## src/rtl/mem_access_unit32.sv

```systemverilog
// Load/store initiator for a 32-bit word memory; sub-word stores are read-modify-write.
// IDLE: accept request | READ: fetch word | WRITE: store merged word | RESP: hold response
module mem_access_unit32 (
    input  logic        CLK,
    input  logic        RESET,
    input  logic        in_req_valid,
    output logic        out_req_ready,
    input  logic        in_req_is_store,
    input  logic [1:0]  in_req_size,
    input  logic        in_req_unsigned,
    input  logic [31:0] in_req_address,
    input  logic [31:0] in_req_data,
    output logic        out_resp_valid,
    input  logic        in_resp_ready,
    output logic [31:0] out_resp_data,
    output logic        out_resp_exception,
    output logic [3:0]  out_resp_cause,
    output logic [31:0] out_mem_read_address,
    input  logic [31:0] in_mem_read_data,
    input  logic        in_mem_read_exception,
    output logic        out_mem_write_enable,
    output logic [31:0] out_mem_write_address,
    output logic [31:0] out_mem_write_data,
    input  logic        in_mem_write_exception
);

    typedef enum logic [1:0] {IDLE, READ, WRITE, RESP} state_t;

    state_t      state_q;
    logic [1:0]  lane_q;
    logic [1:0]  size_q;
    logic        uns_q;
    logic        store_q;
    logic [31:0] data_q;
    logic [31:0] rd_addr_q;
    logic [31:0] wr_addr_q;
    logic [31:0] wr_data_q;
    logic        we_q;
    logic [31:0] resp_data_q;
    logic        resp_exc_q;
    logic [3:0]  resp_cause_q;

    logic        misaligned;
    logic [7:0]  ld_byte;
    logic [15:0] ld_half;
    logic [31:0] load_d;
    logic [31:0] merge_d;

    assign misaligned = ((in_req_size == 2'd1) && in_req_address[0])
                     || ((in_req_size == 2'd2) && (in_req_address[1:0] != 2'b00))
                     || (in_req_size == 2'd3);

    always_comb begin
        ld_byte = in_mem_read_data[{lane_q, 3'b000} +: 8];
        ld_half = in_mem_read_data[{lane_q[1], 4'b0000} +: 16];
        case (size_q)
            2'd0:    load_d = uns_q ? {24'b0, ld_byte} : {{24{ld_byte[7]}}, ld_byte};
            2'd1:    load_d = uns_q ? {16'b0, ld_half} : {{16{ld_half[15]}}, ld_half};
            default: load_d = in_mem_read_data;
        endcase
        merge_d = in_mem_read_data;
        case (size_q)
            2'd0:    merge_d[{lane_q, 3'b000} +: 8] = data_q[7:0];
            2'd1:    merge_d[{lane_q[1], 4'b0000} +: 16] = data_q[15:0];
            default: merge_d = data_q;
        endcase
    end

    always_ff @(posedge CLK or negedge RESET) begin
        if (!RESET) begin
            state_q      <= IDLE;
            lane_q       <= 2'b00;
            size_q       <= 2'b00;
            uns_q        <= 1'b0;
            store_q      <= 1'b0;
            data_q       <= 32'b0;
            rd_addr_q    <= 32'b0;
            wr_addr_q    <= 32'b0;
            wr_data_q    <= 32'b0;
            we_q         <= 1'b0;
            resp_data_q  <= 32'b0;
            resp_exc_q   <= 1'b0;
            resp_cause_q <= 4'd0;
        end else begin
            we_q <= 1'b0;
            case (state_q)
                IDLE: begin
                    if (in_req_valid) begin
                        lane_q  <= in_req_address[1:0];
                        size_q  <= in_req_size;
                        uns_q   <= in_req_unsigned;
                        store_q <= in_req_is_store;
                        data_q  <= in_req_data;
                        if (misaligned) begin
                            resp_data_q  <= 32'b0;
                            resp_exc_q   <= 1'b1;
                            resp_cause_q <= in_req_is_store ? 4'd6 : 4'd4;
                            state_q      <= RESP;
                        end else begin
                            // Read address is set here so memory data is valid throughout READ.
                            rd_addr_q <= {in_req_address[31:2], 2'b00};
                            state_q   <= READ;
                        end
                    end
                end
                READ: begin
                    if (in_mem_read_exception) begin
                        resp_data_q  <= 32'b0;
                        resp_exc_q   <= 1'b1;
                        resp_cause_q <= store_q ? 4'd7 : 4'd5;
                        state_q      <= RESP;
                    end else if (store_q) begin
                        we_q      <= 1'b1;
                        wr_addr_q <= rd_addr_q;
                        wr_data_q <= merge_d;
                        state_q   <= WRITE;
                    end else begin
                        resp_data_q  <= load_d;
                        resp_exc_q   <= 1'b0;
                        resp_cause_q <= 4'd0;
                        state_q      <= RESP;
                    end
                end
                WRITE: begin
                    resp_data_q  <= 32'b0;
                    resp_exc_q   <= in_mem_write_exception;
                    resp_cause_q <= in_mem_write_exception ? 4'd7 : 4'd0;
                    state_q      <= RESP;
                end
                RESP: begin
                    if (in_resp_ready) state_q <= IDLE;
                end
                default: state_q <= IDLE;
            endcase
        end
    end

    assign out_req_ready         = (state_q == IDLE);
    assign out_resp_valid        = (state_q == RESP);
    assign out_resp_data         = resp_data_q;
    assign out_resp_exception    = resp_exc_q;
    assign out_resp_cause        = resp_cause_q;
    assign out_mem_read_address  = rd_addr_q;
    assign out_mem_write_enable  = we_q;
    assign out_mem_write_address = wr_addr_q;
    assign out_mem_write_data    = wr_data_q;

endmodule

```

## config.mk

```make
export PLATFORM = ihp-sg13g2
export DESIGN_NAME = mem_access_unit32
export DESIGN_NICKNAME = d
export VERILOG_FILES = /design/src/rtl/mem_access_unit32.sv
export SDC_FILE = /design/constraint.sdc
export NUM_CORES = 1
export LEC_CHECK = 0
export ABC_AREA = 0
export BUFFER_PORTS_ARGS = -buffer_cell sg13g2_buf_1
export CORE_UTILIZATION = 53
export CTS_BUF_LIST = sg13g2_buf_16
export CTS_CLUSTER_DIAMETER = 60
export CTS_CLUSTER_SIZE = 8
export DETAILED_ROUTE_END_ITERATION = 16
export PLACE_DENSITY = 0.82
export RECOVER_POWER = 100
export SLEW_MARGIN = 20
export SYNTH_ARGS = -nofsm -noshare
export SYNTH_HDL_FRONTEND = slang
export SYNTH_SLANG_ARGS = --single-unit
```

## constraint.sdc

```tcl
create_clock -name CLK -period 1.2 [get_ports CLK]
set_input_delay 0.06 -clock CLK [delete_from_list [all_inputs] [get_ports CLK]]
set_output_delay 0.06 -clock CLK [all_outputs]
set_load 0.02 [all_outputs]
```

== Word level (Yosys, flattened, before mapping) ==
Cells that the tools add are included.

* Register bits: 170
* Input bits: 106
* Output and inout bits: 136
* Word-level logic and storage cells: 80

* Add/subtract/negate cells: 2
* Eq/ne operators: 11
* Shift operators: 6
* Muxes and demuxes: 33
* Bitwise gates (word level): 2
* Reductions and logical operators: 13

{| class="wikitable"
|+ Operators with widths
! kind !! number
|-
| 32-bit two-way mux || 6
|-
| 32-bit one-hot mux with 2 select lines || 2
|-
| 32-bit one-hot mux with 3 select lines || 1
|-
| 32-bit bitwise mux || 2
|-
| 16-bit by 7-bit variable shift with 32-bit output (first input constant) || 1
|-
| 8-bit by 7-bit variable shift with 32-bit output (first input constant) || 1
|-
| 16-bit by 7-bit indexed part select with 32-bit output || 1
|-
| 32-bit by 6-bit indexed part select with 16-bit output || 1
|-
| 32-bit by 6-bit indexed part select with 8-bit output || 1
|-
| 8-bit by 7-bit indexed part select with 32-bit output || 1
|-
| 4-bit two-way mux || 4
|-
| 5-bit negation with 7-bit output || 2
|-
| 4-bit one-hot mux with 3 select lines || 1
|-
| 2-bit two-way mux || 5
|-
| 1-bit two-way mux || 9
|-
| 2-bit == test (second input constant) || 4
|-
| 2-bit one-hot mux with 4 select lines || 1
|-
| 2-bit by 1-bit == test with 1-bit output (second input constant) || 3
|-
| 3-bit AND reduction || 2
|-
| 2-bit logical NOT || 2
|-
| 2-bit by 1-bit inequality test with 1-bit output (second input constant) || 2
|-
| 2-bit AND reduction || 2
|-
| 4-bit AND reduction || 1
|-
| 3-bit two-way mux || 1
|-
| 8 further kinds || 11
|}

== Longest topological paths before layout ==
* Depth after elaboration: 7
* Mapped depth: 7

== Least setup slack after synthesis ==
Ideal clock, no wire load.

* Kind: register to register
* From: register lane_q[0]
* To: register wr_data_q[4] (netlist: out_mem_write_data[4])
* Setup time: 0.122 ns
* Data arrival time: 0.920 ns
* Data required time: 1.078 ns
* Slack: 0.158 ns
* Cell stages (with the launch flop): 8
* Path through: dfrbpq_1 buf_16 nor2b_2 o21ai_1 buf_4 buf_16 mux2_1 mux2_1

* Cells in the longest elaborated chain, start to end: 4
* Elaborated cells between the ends (all ways): 5

{| class="wikitable"
|+ RTL lines
! element !! line !! RTL
|-
| from (decl) || 30 || <nowiki>logic [1:0] lane_q;</nowiki>
|-
| from (signal assigned) || 89 || <nowiki>lane_q <= in_req_address[1:0];</nowiki>
|-
| 5-bit negation with 7-bit output (*) || 63 || <nowiki>2'd0: merge_d[{lane_q, 3'b000} +: 8] = data_q[7:0];</nowiki>
|-
| 8-bit by 7-bit indexed part select with 32-bit output or 8-bit by 7-bit variable shift with 32-bit output (tied branches) || 63 ||
|-
| 32-bit bitwise mux (*) || 63 ||
|-
| 32-bit one-hot mux with 2 select lines (*) || 62 || <nowiki>case (size_q)</nowiki>
|-
| to (signal assigned) || 115 || <nowiki>wr_data_q <= merge_d;</nowiki>
|-
| to (decl) || 37 || <nowiki>logic [31:0] wr_data_q;</nowiki>
|}

Mark *: on every way between the ends. The rest lies on a longest branch, timed or not.
A chain may end at the register's enable or synchronous reset.

== Final worst setup path ==
* From: register lane_q[0]
* To: register resp_data_q[20] (netlist: out_resp_data[20])

* Cells in the longest elaborated chain, start to end: 6

{| class="wikitable"
|+ RTL lines
! element !! line !! RTL
|-
| 32-bit by 6-bit indexed part select with 8-bit output || 54 || <nowiki>ld_byte = in_mem_read_data[{lane_q, 3'b000} +: 8];</nowiki>
|-
| 32-bit two-way mux || 57 || <nowiki>2'd0: load_d = uns_q ? {24'b0, ld_byte} : {{24{ld_byte[7]}}, ld_byte};</nowiki>
|-
| 32-bit one-hot mux with 2 select lines || 56 || <nowiki>case (size_q)</nowiki>
|-
| 32-bit two-way mux || 112 || <nowiki>end else if (store_q) begin</nowiki>
|-
| 32-bit two-way mux || 107 || <nowiki>if (in_mem_read_exception) begin</nowiki>
|-
| 32-bit one-hot mux with 3 select lines || 86 || <nowiki>case (state_q)</nowiki>
|-
| to (signal assigned) || 118 || <nowiki>resp_data_q <= load_d;</nowiki>
|-
| to (decl) || 39 || <nowiki>logic [31:0] resp_data_q;</nowiki>
|}

Every way passes these cells. The select of a mux whose other input is x is not followed.

==> metrics.txt <==
post-route insts no fill=1,099; pre-CTS setup slack=0.241 ps; # setup viols final=0; Final period util=96.1%; initial drt markers=537; chip width=200 µm; Tap Cells=0; Yosys top cell area share=56.8%; fill cell count=1,047; crit path buf inv count=2; post-synth top area cell=dfrbpq_1; CP arrival=1300 ps; worst hold path class=in2reg; drt wl/cell=34.6 µm; share of cells above drive strength 1=10.0%; Port Buffers=236; crit path launch=lane_q[0]; max cap viols=0; Synth warnings=1; Yosys cell types=35; Max FO, Critical Path=6; Total Wirelength=38.0 mm; pins over their slew limit=0; final core utilization=74.5%; sequential area share after synthesis=56.8%; CP endpoint kind=flop; Setup CP Type=reg2reg; initial cell density of the core=54.1%; Final Wtd Congestion=0.543; Clock Tree Buf Depth=3; PnR worst setup slack=47.2 ps; dominant delay contributor by cell family on the critical path=multiplexers; Final min period=1150 ps; cell total after placement=971; Hold WS=11.5 ps; Crit path top cell by count=buf_4; synthesis-to-layout area growth=37.8%; pin count of the biggest net entering global routing=17; post-synthesis cell area=0.0145 mm²; CP max stage delay=270 ps; number of I/O pins=242; final-stage net count=1,199; first-pass GRT wire length=56.2 mm; status=finished, violations left; Chip Height=200 µm; WP data required=1340 ps; CP Launch Type=flop; Worst VDD drop=0.0155 V; Final Hold Fails=0; via/cell ratio=6.29; hold wc startpoint=in_req_size[0]; failing checks=max-fanout violations; start of the worst register-to-register path=lane_q[0]; slew margin rel.=88.6%; core area=0.0268 mm²; Power Density=1390 mW/mm²; grt total ovfl=0; via count=6,909; Fin Setup TNS=0 ps; Static Leak=623 nW; GRT Util Overall=12.5%; top post-synthesis cells by area=dfrbpq_1 57%, mux2_1 16%, a221oi_1 3.4%; DRC=0; slowest CP cell=mux4_1; root buffer cell=buf_16; #FFs+latches synth=168; DRT Pass-1 Iters=5; initial antenna violation count=0; worst skew pair latency=290 ps; diode count=0; row count=43; dpl hpwl=27.9 mm; ys flop type=dfrbpq_1; Syn Area/Cell=21.8 µm²; CTS tree=built; Final ANT Viol Nets=0; H-tree levels=5; die area=0.0401 mm²; vias in the first global route=7,174; synthesized instance count=665; clock buffer count from CTS=49; clock-pin slew on the worst setup and hold paths=20 ps; crit path cell chain=mux4_1 > mux2_1 > nand4_1 > buf_4 > buf_4 > nand3_1; worst-margin pin slew=287 ps; Max Fclk=867 MHz; Worst Clk Skew=9.68 ps; max-fanout violation count=1; clk sinks=168
[logic make-up (layout without fill, tap and decap cells)]
family / after synthesis / count (layout) / share of synthesized area, %
simple gates: 158 / 158 / 10.0
other cells: 1 / 5 / 0.0501
compound gates: 129 / 129 / 10.3
buf+inv: 81 / 511 / 6.63
flops: 168 / 168 / 56.8
mux: 128 / 128 / 16.2
[power by group]
group          switching [mW]  internal (mW)
Combinational            4.08           3.36
Clock                    2.24           5.93
Sequential               1.22           11.0
Total                    7.53           20.3
[worst reg2reg max path, stage by stage, from the launching register on]
cell and delay [ps]:
dfrbpq_2 190, mux4_1 270, mux2_1 150, nand4_1 70
buf_4 110, buf_4 110, nand3_1 110
[Yosys cell counts (17+ instances only)]
library cell    n
dfrbpq_1      168
mux2_1        127
nand3_1        47
o21ai_1        35
a221oi_1       34
nand2_1        31
and2_1         25
a22oi_1        23
a21o_1         22
inv_1          18
buf_1          17
buf_2          17
[final cells by class]
| type | instances | area [µm²] | area share [%] |
|---|---|---|---|
| Timing Repair Buffer | 433 | 4000 | 20.0 |
| Clock buffer | 49 | 2220 | 11.1 |
| Inverter | 21 | 120 | 0.600 |
| Sequential cell | 168 | 8240 | 41.3 |
| Multi-Input combinational cell | 415 | 5290 | 26.5 |
| Tie cell | 5 | 36.3 | 0.182 |
| Clock inverter | 8 | 43.5 | 0.218 |
[layout by cell type (no fill, tap or decap), types with 11 or more instances in the layout]
cell           netlist  final
inv_1               18     26
a22oi_1             23     23
a21oi_1             13     13
a221oi_1            34     34
nand2b_1            11     11
and2_1              25     25
nand2_1             31     31
buf_1               17    326
nand3_1             47     47
nor2b_1             14     12
dlygate4sd3_1        0     67
a21o_1              22     22
dfrbpq_1           168    164
buf_16               4     49
mux2_1             127    127
buf_2               17     23
o21ai_1             35     35
[metal layers]
layer,global-route usage (%),routed length [µm],vias up
Metal1,-,-,3393
Metal2,31.9,19800,3258
Metal3,19.1,16500,242
Metal4,0.475,1720,16
Metal5,0,67,-
[sequential cells by signal (all words and copies together) (netlist names)]
name                   count
out_resp_data             32
out_mem_write_address     30
out_mem_write_enable       1
out_mem_read_address      30
state_q                    2
out_resp_cause             3
size_q                     2
data_q                    32
lane_q                     2
out_mem_write_data        32
store_q                    1
uns_q                      1
[worst paths after layout]
kind / end / depth (start not counted) / slack [ps]
hold / removal: size_q[0] / 2 / 10
min in group asynchronous: data_q[14] / 2 / 190
hold reg to reg: out_mem_write_data[20] / 2 / 280
setup reg to reg: out_resp_data[20] / 6 / 50
setup / recovery: out_resp_data[20] / 6 / 50
max in group asynchronous: out_resp_data[27] / 4 / 390
[through the flow]
stage	total power, mW	cell area [µm²]
after floorplan	16.8	14500
after global placement	19.1	16600
after detailed placement	19.3	16600
after CTS	27.6	20000
after global routing	28.8	19900
final	27.8	19900
[repair_timing]
| action | 4_1_cts | 5_1_grt |
|---|---|---|
| pin swaps | 0 | 1 |
| hold buffers | 67 | 0 |
| gates cloned | 0 | 0 |
| gates resized for setup | 0 | 16 |
| endpoints found under the setup margin | 11 | 85 |
| endpoints found under the hold margin | 67 | 0 |
| setup buffers | 1 | 3 |
No activity file was read; power rests on OpenSTA's default activity.
